**src/rtl/riscv_pkg.sv**
```systemverilog
// Shared types for the instruction prefetch path.
//   PrefetchState : bus-side FSM states of the prefetcher
//   parcel_t      : one 16-bit instruction parcel
//   isInsn32      : true when a parcel starts a 32-bit (non-compressed) instruction; the core
//                   decoder uses the same test
package riscv_pkg;

  typedef enum logic [1:0] {
    S_IDLE,
    S_FETCH,
    S_DISCARD
  } PrefetchState;

  typedef logic [15:0] parcel_t;

  function automatic logic isInsn32(input parcel_t parcel);
    return parcel[1:0] == 2'b11;
  endfunction

endpackage

```
**src/rtl/riscv_parcel_fifo.sv**
```systemverilog
// Circular buffer of 16-bit instruction parcels.
// Ports:
//   clock, reset        rising-edge clock, asynchronous active-high reset (clears storage)
//   flush               drop every queued parcel (pointers and count cleared)
//   push_count          0/1/2 parcels to append; push_lo goes in first, then push_hi
//   pop_count           0/1/2 parcels to remove from the head
//   head0, head1        oldest and second-oldest parcel
//   count               parcels currently held (0..DEPTH)
// The caller guarantees no overflow and no pop beyond count.
module riscv_parcel_fifo
  import riscv_pkg::*;
#(
  parameter int unsigned DEPTH = 4
) (
  input  logic                     clock,
  input  logic                     reset,
  input  logic                     flush,
  input  logic [1:0]               push_count,
  input  parcel_t                  push_lo,
  input  parcel_t                  push_hi,
  input  logic [1:0]               pop_count,
  output parcel_t                  head0,
  output parcel_t                  head1,
  output logic [$clog2(DEPTH):0]   count
);

  localparam int unsigned PTR_W = $clog2(DEPTH);
  localparam int unsigned CNT_W = PTR_W + 1;

  parcel_t           storage [DEPTH];
  logic [PTR_W-1:0]  rd_ptr;
  logic [PTR_W-1:0]  wr_ptr;
  logic [PTR_W-1:0]  rd_ptr_next1;
  logic [PTR_W-1:0]  wr_ptr_next1;

  assign rd_ptr_next1 = rd_ptr + 1'b1;
  assign wr_ptr_next1 = wr_ptr + 1'b1;
  assign head0 = storage[rd_ptr];
  assign head1 = storage[rd_ptr_next1];

  always_ff @(posedge clock or posedge reset) begin
    if (reset) begin
      rd_ptr <= '0;
      wr_ptr <= '0;
      count  <= '0;
      for (int i = 0; i < int'(DEPTH); i++) begin
        storage[i] <= '0;
      end
    end else if (flush) begin
      rd_ptr <= '0;
      wr_ptr <= '0;
      count  <= '0;
    end else begin
      if (push_count != 2'd0) begin
        storage[wr_ptr] <= push_lo;
      end
      if (push_count == 2'd2) begin
        storage[wr_ptr_next1] <= push_hi;
      end
      // Depth is a power of two, so pointers wrap by natural overflow.
      wr_ptr <= wr_ptr + PTR_W'(push_count);
      rd_ptr <= rd_ptr + PTR_W'(pop_count);
      count  <= count + CNT_W'(push_count) - CNT_W'(pop_count);
    end
  end

endmodule

```
**src/rtl/riscv_insn_prefetcher.sv**
```systemverilog
// Instruction prefetch unit: streams 32-bit bus words into a parcel queue and presents one
// aligned instruction per cycle to decode over a valid/accept handshake.
// Ports:
//   clock, reset                  rising-edge clock, asynchronous active-high reset
//   memAddress, memStrobe         word fetch request; strobe held until memReady
//   memDataRead, memReady         returned word (little-endian) and access-complete
//   insnValid, insnCode           presented instruction (compressed code in [15:0])
//   insnIsCompressed, insnPc      compressed flag and halfword PC of presented instruction
//   insnAccept                    decode consumes the presented instruction
//   redirectValid, redirectPc     load a new halfword PC and flush the queue
// Build option: define RISCV_PREFETCH_RVC_EN for compressed-instruction support. Without it every
// instruction is 32-bit, PCs are kept even and whole words are always enqueued.
module riscv_insn_prefetcher
  import riscv_pkg::*;
#(
  parameter int unsigned ADDRESS_SIZE     = 15,
  parameter int unsigned QUEUE_PARCELS    = 4,
  parameter int unsigned RESET_PC_ADDRESS = 0
) (
  input  logic                    clock,
  input  logic                    reset,
  output logic [ADDRESS_SIZE-1:0] memAddress,
  output logic                    memStrobe,
  input  logic [31:0]             memDataRead,
  input  logic                    memReady,
  output logic                    insnValid,
  output logic [31:0]             insnCode,
  output logic                    insnIsCompressed,
  output logic [ADDRESS_SIZE:0]   insnPc,
  input  logic                    insnAccept,
  input  logic                    redirectValid,
  input  logic [ADDRESS_SIZE:0]   redirectPc
);

  localparam int unsigned PC_W  = ADDRESS_SIZE + 1;
  localparam int unsigned CNT_W = $clog2(QUEUE_PARCELS) + 1;

`ifdef RISCV_PREFETCH_RVC_EN
  localparam logic RVC = 1'b1;
`else
  localparam logic RVC = 1'b0;
`endif

  // Without compressed support PCs are halfword-even, so bit 0 is masked everywhere.
  localparam logic [PC_W-1:0]  PC_MASK  = RVC ? {PC_W{1'b1}} : {{ADDRESS_SIZE{1'b1}}, 1'b0};
  localparam logic [PC_W-1:0]  RESET_PC = PC_W'(RESET_PC_ADDRESS >> 1) & PC_MASK;
  localparam logic [CNT_W-1:0] FULL     = CNT_W'(QUEUE_PARCELS);

  PrefetchState     state;
  logic [PC_W-1:0]  fetchPc;

  parcel_t          head0;
  parcel_t          head1;
  logic [CNT_W-1:0] count;
  logic             head_is32;
  logic             accept_fire;
  logic             fetch_done;
  logic             upper_only;
  logic             room;
  logic [1:0]       push_count;
  logic [1:0]       pop_count;
  parcel_t          push_lo;
  logic [PC_W-1:0]  insn_step;
  logic [PC_W-1:0]  fetch_step;

  always_comb begin
    head_is32        = RVC ? isInsn32(head0) : 1'b1;
    insnValid        = head_is32 ? (count >= CNT_W'(2)) : (count != '0);
    insnIsCompressed = (count != '0) && !head_is32;
    insnCode         = head_is32 ? {head1, head0} : {16'h0000, head0};

    accept_fire = insnAccept && insnValid && !redirectValid;
    pop_count   = accept_fire ? (head_is32 ? 2'd2 : 2'd1) : 2'd0;
    insn_step   = head_is32 ? PC_W'(2) : PC_W'(1);

    // An odd fetch PC only wants the upper half of its word.
    upper_only = RVC && fetchPc[0];
    fetch_done = (state == S_FETCH) && memReady && !redirectValid;
    push_count = fetch_done ? (upper_only ? 2'd1 : 2'd2) : 2'd0;
    push_lo    = upper_only ? memDataRead[31:16] : memDataRead[15:0];
    fetch_step = upper_only ? PC_W'(1) : PC_W'(2);

    // Count only shrinks while idle, so judging room from the current count is safe.
    room = (count <= FULL - CNT_W'(2)) || (upper_only && (count <= FULL - CNT_W'(1)));
  end

  riscv_parcel_fifo #(
    .DEPTH (QUEUE_PARCELS)
  ) u_fifo (
    .clock      (clock),
    .reset      (reset),
    .flush      (redirectValid),
    .push_count (push_count),
    .push_lo    (push_lo),
    .push_hi    (memDataRead[31:16]),
    .pop_count  (pop_count),
    .head0      (head0),
    .head1      (head1),
    .count      (count)
  );

  always_ff @(posedge clock or posedge reset) begin
    if (reset) begin
      state      <= S_IDLE;
      fetchPc    <= RESET_PC;
      insnPc     <= RESET_PC;
      memAddress <= RESET_PC[PC_W-1:1];
      memStrobe  <= 1'b0;
    end else begin
      if (accept_fire) begin
        insnPc <= insnPc + insn_step;
      end
      unique case (state)
        S_IDLE: begin
          if (!redirectValid && room) begin
            state      <= S_FETCH;
            memAddress <= fetchPc[PC_W-1:1];
            memStrobe  <= 1'b1;
          end
        end
        S_FETCH: begin
          if (memReady) begin
            // Completion coinciding with a redirect is simply dropped.
            memStrobe <= 1'b0;
            state     <= S_IDLE;
            if (!redirectValid) begin
              fetchPc <= fetchPc + fetch_step;
            end
          end else if (redirectValid) begin
            state <= S_DISCARD;
          end
        end
        S_DISCARD: begin
          if (memReady) begin
            memStrobe <= 1'b0;
            state     <= S_IDLE;
          end
        end
        default: state <= S_IDLE;
      endcase
      if (redirectValid) begin
        fetchPc <= redirectPc & PC_MASK;
        insnPc  <= redirectPc & PC_MASK;
      end
    end
  end

endmodule

```
**config.mk**
```make
export PLATFORM = asap7
export DESIGN_NAME = riscv_insn_prefetcher
export DESIGN_NICKNAME = d
export VERILOG_FILES = /design/src/rtl/riscv_pkg.sv /design/src/rtl/riscv_parcel_fifo.sv /design/src/rtl/riscv_insn_prefetcher.sv
export SDC_FILE = /design/constraint.sdc
export NUM_CORES = 1
export LEC_CHECK = 0
export ABC_CLOCK_PERIOD_IN_PS = 440
export BUFFER_PORTS_ARGS = -buffer_cell BUFx4_ASAP7_75t_R
export CAP_MARGIN = 20
export CORE_ASPECT_RATIO = 1.2
export CORE_MARGIN = 1.2
export CORE_UTILIZATION = 35
export CORNER = TC
export DETAILED_ROUTE_END_ITERATION = 16
export SKIP_LAST_GASP = 1
export SLEW_MARGIN = 20
export SYNTH_ARGS = -nofsm -noshare
export SYNTH_HDL_FRONTEND = slang
export SYNTH_SLANG_ARGS = --single-unit
```
**constraint.sdc**
```tcl
# times in ps, capacitances in fF
create_clock -name clock -period 440 [get_ports clock]
set_input_delay 44 -clock clock [delete_from_list [all_inputs] [get_ports clock]]
set_output_delay 44 -clock clock [all_outputs]
set_load 2 [all_outputs]
```
# Word level (Yosys, flattened, before mapping)
# Cells that the tools add are included.
[totals]
regBits = 121
inputBits = 53
out_inout_bits = 66
word_cells = 91
[op_classes]
add_sub_neg = 8
order_cmp = 8
eq_ne = 7
n_mux = 33
bitwise = 4
reduce_logical = 19
[op_table]
columns = ["cell", "n"]
rows = [
  ["64-bit two-way mux", 3],
  ["16-bit two-way mux", 11],
  ["64-bit bitwise mux", 2],
  ["16-bit binary-select mux with 2-bit select", 2],
  ["16-bit demux with 2-bit select", 2],
  ["16-bit by 2-bit adder with 16-bit output, second input constant", 2],
  ["2-bit two-way mux", 8],
  ["3-bit >= comparator, second input constant", 4],
  ["2-bit NOT with 3-bit output", 4],
  ["2-bit nonzero test", 5],
  ["1-bit logical AND", 7],
  ["3-bit by 1-bit less-than comparator with 1-bit output, second input constant", 2],
  ["2-bit case mux with 3 select lines", 1],
  ["3-bit AND reduction", 2],
  ["2-bit by 1-bit adder with 2-bit output, second input constant", 2],
  ["2-bit adder", 2],
  ["2-bit equality test, second input constant", 2],
  ["2-bit inequality test, second input constant", 2],
  ["2-bit AND reduction", 2],
  ["3-bit by 2-bit adder with 3-bit output", 1],
  ["3-bit by 2-bit >= comparator with 1-bit output, second input constant", 1],
  ["3-bit by 2-bit less-or-equal comparator with 1-bit output, second input constant", 1],
  ["3-bit two-way mux", 1],
  ["3-bit inequality test, second input constant", 1],
  ["8 further kinds", 9],
]

# Logic depth before layout (Yosys ltp)
# Gate-level depths: netlist of run 1.
[logic_depth]
ltp_word = 10
depth_mapped = 8
ltp_nobuf = 6

# Hierarchy
# From an unflattened synthesis of run 1, not the netlist that was laid out.
[unflattened]
hier_cells = 828
area_unflattened_um2 = 114.001
[modules_own_cells]
columns = ["mod", "n_inst", "cells_per_inst", "area_per_inst_um2", "seq_area_each_um2"]
rows = [
  ["riscv_parcel_fifo", 1, 549, 73.644, 26.915],
  ["riscv_insn_prefetcher", 1, 279, 40.357, 18.196],
]

# Worst setup path after synthesis of run 1
# OpenSTA, ideal clock, no wires.
[synth_path]
path_type = "register -> register"
from = "register fetchPc[3]"
to = "register fetchPc[15]"
setup_ps = 21.4
t_arrival_ps = 281.3
t_required_ps = 418.6
slack_ps = 137.3
path_stages_with_launch = 6
n_path_buf = 0
period_less_slack_ps = 302.7
cell_sequence = "DFFASRHQNx1 > OR3x1 > OR5x1 > OR4x1 > XOR2x2 > AO221x1"
[synth_via]
elab_chain_len = 4
[synth_lines]
columns = ["item", "line", "rtl"]
rows = [
  ["start: declaration", "riscv_insn_prefetcher.sv:50", "logic [PC_W-1:0] fetchPc;"],
  ["start signal: assignment", "riscv_insn_prefetcher.sv:127", "fetchPc <= fetchPc + fetch_step;"],
  ["start signal: assignment", "riscv_insn_prefetcher.sv:142", "fetchPc <= redirectPc & PC_MASK;"],
  ["16-bit by 2-bit adder with 16-bit output", "riscv_insn_prefetcher.sv:127", ""],
  ["16-bit two-way mux", "riscv_insn_prefetcher.sv:122", "if (memReady) begin"],
  ["16-bit two-way mux", "riscv_insn_prefetcher.sv:113", "unique case (state)"],
  ["16-bit two-way mux", "riscv_insn_prefetcher.sv:141", "if (redirectValid) begin"],
]
# Every way passes these cells. The select of a mux whose other input is x is not followed.
# A chain may end at the register's enable or synchronous reset.

# Final worst setup path of run 1
[layout_path]
from = "register u_fifo.rd_ptr[1]"
to = "output port insnCode[25]"
[layout_via]
elab_chain_len = 5
[layout_lines]
columns = ["item", "line", "rtl"]
rows = [
  ["start: declaration", "riscv_parcel_fifo.sv:31", "logic [PTR_W-1:0] rd_ptr;"],
  ["start signal: assignment", "riscv_parcel_fifo.sv:62", "rd_ptr <= rd_ptr + PTR_W'(pop_count);"],
  ["2-bit by 1-bit adder with 2-bit output", "riscv_parcel_fifo.sv:36", "assign rd_ptr_next1 = rd_ptr + 1'b1;"],
  ["2-bit NOT with 3-bit output (not written as such)", "riscv_parcel_fifo.sv:39", "assign head1 = storage[rd_ptr_next1];"],
  ["16-bit binary-select mux with 2-bit select", "riscv_parcel_fifo.sv:39", ""],
  ["16-bit two-way mux (not written as such) (2 in series)", "riscv_parcel_fifo.sv:39", ""],
  ["end: declaration", "riscv_insn_prefetcher.sv:27", "output logic [31:0] insnCode,"],
]
# Every way passes these cells. The select of a mux whose other input is x is not followed.

==> run_results.csv, run 1 <==
group,metric,value,unit
timing,finalSetupViolCount,0,
min_path,whs_path_depth,3,
power,internal_power,797,µW
critical_path,crit_arrival,308,ps
critical_path,path_buf_inv,2,
drt,drtIter0Drc,103,
final_layout,fin_area,112,µm²
clock_tree,htreeDepth,4,
timing,fin_ws,88.5,ps
critical_path,worstPathRequired,396,ps
synthesis,yosysSeqAreaShare,0.512,
clock_tree,cts_tree,"done",
critical_path,cp.depth,4,
drt,wl_per_cell,1.76,µm
floorplanning,rows,63,
global_routing,grt-ovfl-total,0,
synthesis,synth_cell_types,29,
critical_path,cp-start-kind,"register",
place,dp.cells,923,
critical_path,reg2reg_depth,5,
floorplanning,num_io_pins,119,
critical_path,cpMaxStageDelayCell,"BUFx3",
clock_tree,clk_pin_slew,14,ps
final_layout,final_nets,907,
synthesis,synth_area,85.9,µm²
drt,drt_wl_total,1.74,mm
timing,period_minus_slack,352,ps
power,p_seq_frac,0.355,
flow_run,max-cap-violations,0,
power,peakVddDrop,2900,µV
drt,dr_wl_m4,153,µm
clock_tree,cts_buffers,17,
final_layout,utilization,0.463,
clock_tree,cts.sinks,116,
place,gp_congestion,0.507,
final_layout,layout_common_cells,"BUFx4, DFFASRHQNx1, TIEHIx1, AO21x1, INVx1",
timing,rsz0062_at_grt,"no",
power,p_comb_frac,0.342,
drt,route.m3.wl,819,µm
critical_path,max_stage_delay,62,ps
clock_tree,clock-root-buffer,"BUFx4",
final_layout,final_cells,992,
global_routing,grt_pass1_wl,2.81,mm
global_routing,grt_max_degree,63,
drt,dr.pass1.iters,3,
timing,maxSlewHeadroom,0.468,
synthesis,ys_warn_count,1,
synthesis,ys_async_sr_fraction,1.00,
clock_tree,cts_resized,0,
drt,drc,0,
critical_path,path_class,"reg -> out",
timing,fin_tns_setup,0,ps
critical_path,reg2reg_slack,97,ps
drt,via_per_inst,6.01,
synthesis,synth_area_per_cell,0.145,µm²
place,place_area,104,µm²
synthesis,synthCells,594,
drt,vias,5963,
place,dp_hpwl,1.20,mm
power,leakage,0.0767,µW
synthesis,yosys_most_used_dff,"DFFASRHQNx1",
min_path,min_path_type,"in -> reg",
global_routing,grt_pass1_vias,5570,
power,swShare,0.298,
critical_path,cp_cell_sequence,"BUFx3, NAND2x1, OA21x2, BUFx4",
final_layout,num_antenna_cells,0,
drt,final_antenna_net_count,0,
synthesis,synth-seq-cells,116,
clock_tree,clock_latency,82,ps
place,place_ws,99.8,ps
final_layout,drive_gt1_frac,0.346,
floorplanning,initial_core_util,0.354,
clock_tree,postCtsSetupBuffers,0,
timing,skew,4.73,ps
timing,fmax,2.84,GHz
timing,tightest_slew,170,ps
floorplanning,core_region_area,242,µm²
floorplanning,die_area,327,µm²
place,numPortBuffers,115,
floorplanning,die_w,16.7,µm
global_routing,grt_usage,0.0668,
floorplanning,die_h,19.6,µm
timing,fin_crit_sh,0.799,
timing,drv_slew,0,
clock_tree,max-clock-path-buffers,2,
drt,wirelength_m2,705,µm
critical_path,crit_path_end_kind,"output port",
power,p_switching,338,µW
timing,hold_viol_final,0,
power,clkPwrFrac,0.303,
critical_path,cpLargestDelayFamily,"buffers and inverters",
final_layout,syn2layout_area_growth,30.7,%
run_status,outcome,"finished, final reports clean",
power,powerDensity,10100,nW/µm²
critical_path,crit_fanout,49,
cell type report:
cell class / count / area, µm²
fillers: 1276 / 130
clock inverters: 6 / 0.481
tie cells: 118 / 5.16
multi-input cells: 366 / 35.8
repair buffers: 162 / 15.4
inverters: 73 / 3.22
flip-flops and latches: 116 / 44.0
clock buffers: 25 / 4.58
well taps: 126 / 3.67
worst min-delay path: cells and delay by family:
kind / cells / cell delay (ps)
buffers and inverters: 1 / 21
AOI/OAI and AO/OA: 1 / 18
and+or+nand+nor: 1 / 20
metal layers:
layer | part of all wire | track usage
M3 | 0.47 | 0.129
M5 | 0.038 | 0.0237
M2 | 0.40 | 0.153
M7 | 0 | 0
M6 | 0 | 0
M4 | 0.088 | 0.0234
final timing paths:
path | start | end
worst max-delay path | u_fifo.rd_ptr[1] | insnCode[25]
worst min-delay path | redirectPc[7] | insnPc[7]
worst max register to register | state[0] | u_fifo.storage[32]
worst min register to register | memStrobe | memStrobe
max in group asynchronous | reset | u_fifo.storage[4]
min in group asynchronous | reset | u_fifo.storage[32]
flip-flops by register name, summed over array words and instances, names as in the netlist:
| signal | flops |
|---|---|
| memAddress | 15 |
| fetchPc | 15 |
| insnPc | 15 |
| u_fifo.rd_ptr | 1 |
| state | 2 |
| u_fifo.storage | 64 |
| u_fifo.count | 2 |
| memStrobe | 1 |
| u_fifo.wr_ptr | 1 |
through the flow:
step / hold WS [ps] / power [µW]
after floorplan: 51.9 / 671
after global placement: 68.3 / 793
after detailed placement: 68.0 / 794
after CTS: 0.893 / 1150
after global routing: 1.54 / 1180
final: 6.44 / 1140
cell usage after synthesis, types with 5 or more instances:
cell | instances | area, µm²
OA21x2 | 53 | 5.41
OR2x2 | 5 | 0.437
XNOR2x2 | 18 | 2.89
BUFx2 | 33 | 2.41
AND3x1 | 35 | 3.06
AND2x2 | 18 | 1.57
NAND2x1 | 57 | 4.99
OR4x1 | 9 | 0.919
XOR2x2 | 8 | 1.28
OAI21x1 | 11 | 1.28
AO21x1 | 85 | 7.44
NOR2x1 | 36 | 3.15
DFFASRHQNx1 | 116 | 44.0
OR3x1 | 15 | 1.31
INVx1 | 73 | 3.19
timing repair:
item,4_1_cts,5_1_grt
hold buffers,37,1
endpoints found under the hold margin,43,2
endpoints found under the setup margin,0,0
power groups by stage:
stage          registers, µW  logic, µW  clock network, µW
2_1_floorplan            404        267                  0
3_3_place_gp             408        385                  0
3_5_place_dp             408        386                  0
4_1_cts                  403        393                351
5_1_grt                  407        411                363
6_report                 403        388                345
cells by family (layout without fill, tap and decap cells):
logic type      Yosys count  count (layout)  share of synthesized area
xor+xnor                 29              29                     0.0547
flops                   116             116                      0.512
buf+inv                 110             266                     0.0699
simple gates            184             184                      0.192
compound gates          153             153                      0.170
other cells               2             118                    0.00102
Note: power is estimated with default switching activity, not from simulation.
==> inputs of run 2 (changes only) <==
- ABC_CLOCK_PERIOD_IN_PS: 440 -> 350
- clock period: 440 -> 350 ps (I/O delays scaled with it)
==> run 2 against run 1 <==
Against the previous run:
- non-clock buffer count grew 61
- cell area grew 4.3%
- first-iteration DRC count shrank 0.97%
- routed wire length grew 5.2%
- critical path type is now reg -> reg
- highest routed layer unchanged
==> run_results.csv, run 2 (synthesis results as in run 1) <==
group,metric,value,unit
timing,finalSetupViolCount,0,
final_layout,fillers,1311,
global_routing,grt_usage,0.0690,
timing,fin_ws,19.5,ps
global_routing,grt_pass1_wl,2.92,mm
drt,wl_per_cell,1.74,µm
global_routing,grt_max_degree,63,
floorplanning,die_w,16.7,µm
timing,period_minus_slack,330,ps
drt,dr.pass1.iters,3,
run_status,outcome,"finished, final reports clean",
clock_tree,cts_resized,0,
timing,tightest_slew,189,ps
drt,vias,6289,
place,gp_congestion,0.515,
clock_tree,cts.sinks,116,
floorplanning,die_h,19.6,µm
floorplanning,initial_core_util,0.354,
clock_tree,clock_latency,84,ps
flow_run,max-cap-violations,0,
floorplanning,num_io_pins,119,
clock_tree,htreeDepth,4,
floorplanning,die_area,327,µm²
drt,drtIter0Drc,102,
timing,rsz0062_at_grt,"no",
global_routing,grt-ovfl-total,0,
final_layout,syn2layout_area_growth,36.4,%
power,powerDensity,12300,nW/µm²
critical_path,crit_fanout,62,
clock_tree,max-clock-path-buffers,2,
critical_path,crit_arrival,406,ps
final_layout,largest_reg_flops,64,
timing,skew,5.80,ps
final_layout,layout_common_cells,"BUFx4, DFFASRHQNx1, TIEHIx1, BUFx2, AO21x1",
timing,drv_slew,0,
drt,drc,0,
clock_tree,clock-root-buffer,"BUFx4",
timing,fin_crit_sh,0.944,
global_routing,grt_pass1_vias,5807,
final_layout,drive_gt1_frac,0.390,
final_layout,regMostFlops,"u_fifo.storage",
floorplanning,rows,63,
clock_tree,clk_pin_slew,14,ps
place,dp_hpwl,1.22,mm
power,leakage,0.0817,µW
power,peakVddDrop,3520,µV
timing,maxSlewHeadroom,0.409,
clock_tree,cts_tree,"done",
drt,drt_wl_total,1.83,mm
drt,via_per_inst,5.97,
final_layout,num_antenna_cells,0,
drt,final_antenna_net_count,0,
critical_path,cp-start-kind,"register",
clock_tree,cts_buffers,17,
final_layout,final_nets,968,
place,place_ws,39.1,ps
place,numPortBuffers,115,
timing,hold_viol_final,0,
timing,fmax,3.03,GHz
critical_path,path_class,"reg -> reg",
critical_path,crit_path_end_kind,"register",
timing,fin_tns_setup,0,ps
critical_path,worstPathRequired,425,ps
min_path,min_path_type,"in -> reg",
floorplanning,core_region_area,242,µm²
==> run 2: area by class of cell <==
cell class | count | area, µm² | area share
flip-flops and latches | 116 | 44.0 | 0.375
multi-input cells | 366 | 35.8 | 0.306
repair buffers | 223 | 20.0 | 0.171
tie cells | 118 | 5.16 | 0.0441
clock buffers | 20 | 3.92 | 0.0335
well taps | 126 | 3.67 | 0.0314
inverters | 73 | 3.22 | 0.0275
clock inverters | 12 | 1.37 | 0.0117
==> run 2: report_power, final <==
group          total (µW)  leakage (µW)  switching, µW  internal (µW)
clock                 435       0.00724            186            249
sequential            504        0.0196           55.6            448
combinational         505        0.0548            213            293
total                1440        0.0817            454            990
==> run 2: final timing paths <==
check,start,endpoint,slack [ps],depth (start not counted)
hold reg to reg,memStrobe,memStrobe,68,2
setup / recovery,state[0],u_fifo.storage[38],20,5
min in group asynchronous,reset,u_fifo.storage[37],12,4
hold / removal,memReady,state[1],7,4
setup reg to reg,state[0],u_fifo.storage[38],20,5
max in group asynchronous,reset,state[0],212,5
==> run 2: repair_timing <==
item | 4_1_cts | 5_1_grt
setup buffers | 1 | 0
endpoints found under the setup margin | 28 | 0
endpoints found under the hold margin | 135 | 3
hold buffers | 87 | 3
==> run 2: stage by stage <==
step | std cells | util | total power (µW) | hold WS [ps] | cell area (µm²)
final | 1054 | 0.483 | 1440 | 7.37 | 117
after global routing | 1054 | 0.483 | 1500 | 3.94 | 117
after CTS | 1051 | 0.482 | 1460 | 0.159 | 117
after detailed placement | 931 | 0.434 | 1000 | 68.4 | 105
after global placement | 931 | 0.434 | 1000 | 68.2 | 105
after floorplan | 710 | - | 844 | 42.9 | 91.0
==> run 2: worst max-delay path, stage by stage (launching register included) <==
cell	delay (ps)
DFFASRHQNx1	79
INVx1	35
AND4x1	47
AND2x4	66
NOR2x1	29
AO21x1	28
==> run 2: routing by layer <==
layer	vias up	wire length (µm)	GRT usage
M4	61	151	0.0288
M6	0	0	0
M2	3502	749	0.155
M1	2445	-	-
M7	-	0	0
M3	281	880	0.135
M5	0	53	0.0206
==> inputs of run 3 (changes only) <==
- ABC_CLOCK_PERIOD_IN_PS: 350 -> 300
- CTS_BUF_LIST: default -> BUFx2_ASAP7_75t_R BUFx4_ASAP7_75t_R BUFx8_ASAP7_75t_R
- clock period: 350 -> 300 ps (I/O delays scaled with it)
==> run 3 against run 2 <==
Against the previous run:
- cell count up 2.0%
- global-route usage increased by 0.20 points
- total power up 14%
- via count is 1.2% higher
- clock skew decreased by 1.6 ps
- die area did not move
- combinational power is 24% higher
==> run_results.csv, run 3 (synthesis results as in run 1) <==
group,metric,value,unit
clock_tree,htreeDepth,4,
drt,drtIter0Drc,75,
drt,via_per_inst,5.92,
power,peakVddDrop,4050,µV
final_layout,final_cells,1075,
critical_path,cp-start-kind,"register",
power,leakage,0.0869,µW
critical_path,crit_path_end_kind,"output port",
global_routing,grt_usage,0.0710,
final_layout,utilization,0.494,
flow_run,max-cap-violations,0,
timing,tightest_slew,135,ps
drt,final_antenna_net_count,0,
power,p_comb_frac,0.382,
power,powerDensity,13700,nW/µm²
floorplanning,initial_core_util,0.354,
global_routing,grt_pass1_wl,2.99,mm
drt,drc,0,
final_layout,final_nets,990,
timing,drv_slew,0,
final_layout,fin_area,120,µm²
floorplanning,core_region_area,242,µm²
timing,fin_ws,6.73,ps
critical_path,path_class,"reg -> out",
timing,period_minus_slack,293,ps
global_routing,grt_pass1_vias,5964,
run_status,outcome,"finished, final reports clean",
critical_path,r2r_end,"insnPc[13]",
global_routing,grt_max_degree,42,
clock_tree,clk_pin_slew,15,ps
power,swShare,0.310,
place,numPortBuffers,115,
critical_path,timing.rr.start,"insnPc[4]",
place,place_ws,3.87,ps
global_routing,grt-ovfl-total,0,
critical_path,worstPathRequired,270,ps
critical_path,reg2reg_depth,5,
clock_tree,clock-root-buffer,"BUFx4",
floorplanning,die_w,16.7,µm
floorplanning,num_io_pins,119,
power,p_seq_frac,0.360,
drt,drt_wl_total,1.87,mm
clock_tree,cts.sinks,116,
clock_tree,clock_latency,77,ps
place,gp_congestion,0.503,
timing,skew,4.24,ps
floorplanning,die_area,327,µm²
power,clkPwrFrac,0.258,
drt,wl_per_cell,1.74,µm
place,dp_hpwl,1.27,mm
timing,rsz0062_at_grt,"yes",
timing,maxSlewHeadroom,0.577,
clock_tree,cts_buffers,17,
final_layout,drive_gt1_frac,0.416,
place,dp.cells,952,
timing,fin_crit_sh,0.978,
timing,whs,2.55,ps
min_path,min_path_type,"in -> async",
timing,fmax,3.41,GHz
drt,dr.pass1.iters,3,
power,p_switching,508,µW
critical_path,crit_arrival,263,ps
timing,finalSetupViolCount,0,
timing,hold_viol_final,0,
final_layout,layout_common_cells,"DFFASRHQNx1, TIEHIx1, BUFx4, BUFx2, AO21x1",
power,internal_power,1130,µW
floorplanning,die_h,19.6,µm
critical_path,reg2reg_slack,8,ps
final_layout,largest_reg_flops,64,
final_layout,num_antenna_cells,0,
place,place_area,107,µm²
final_layout,regMostFlops,"u_fifo.storage",
final_layout,syn2layout_area_growth,39.5,%
critical_path,crit_fanout,6,
clock_tree,cts_tree,"done",
drt,vias,6365,
floorplanning,rows,63,
clock_tree,max-clock-path-buffers,2,
run 3: area by class of cell:
class / instances / area, µm²
repair buffers: 245 / 23.0
clock buffers: 22 / 3.67
well taps: 126 / 3.67
multi-input cells: 366 / 36.5
tie cells: 118 / 5.16
inverters: 73 / 3.22
clock inverters: 9 / 0.642
fillers: 1298 / 123
flip-flops and latches: 116 / 44.0
run 3: worst max path at each step:
stage,startpoint,endpoint,slack [ps],cells past startpoint
CTS,u_fifo.rd_ptr[1],insnCode[17],0.6,5
global route,u_fifo.rd_ptr[1],insnCode[30],-6,5
global placement,insnPc[4],insnPc[10],3,5
detailed placement,insnPc[4],insnPc[10],4,5
floorplan,fetchPc[3],fetchPc[15],-0.6,5
finish,u_fifo.rd_ptr[1],insnCode[26],7,5
run 3: timing repair:
action                     CTS  global route
hold endpoints to repair   133             3
gates resized for setup      8            22
pin swaps                    0             7
setup buffers                2             0
gates cloned                 1             2
hold buffers                85             2
setup endpoints to repair   25            34
run 3: routing by layer:
layer | GRT usage | vias to the layer above | wire [µm]
M1 | - | 2489 | -
M2 | 0.156 | 3496 | 734
M3 | 0.143 | 321 | 915
M4 | 0.0282 | 59 | 165
M5 | 0.0205 | 0 | 57
M6 | 0 | 0 | 0
M7 | 0 | - | 0
run 3: power groups by stage:
stage / combinational, µW / sequential [µW] / clock (µW)
floorplan: 392 / 592 / 0
global placement: 587 / 593 / 0
detailed placement: 589 / 593 / 0
CTS: 618 / 586 / 428
global route: 662 / 596 / 443
finish: 627 / 590 / 423
run 3: critical path: stages (launching register included):
cell and delay [ps]:
DFFASRHQNx1 60, BUFx6f 27, BUFx8 34, NAND2x2 12, OA21x2 23, BUFx4 24
run 3: metrics by stage:
step / TNS [ps] / power [µW]
final: 0 / 1640
after global routing: -66.2 / 1700
after CTS: 0 / 1630
after detailed placement: 0 / 1180
after global placement: 0 / 1180
after floorplan: -0.608 / 983
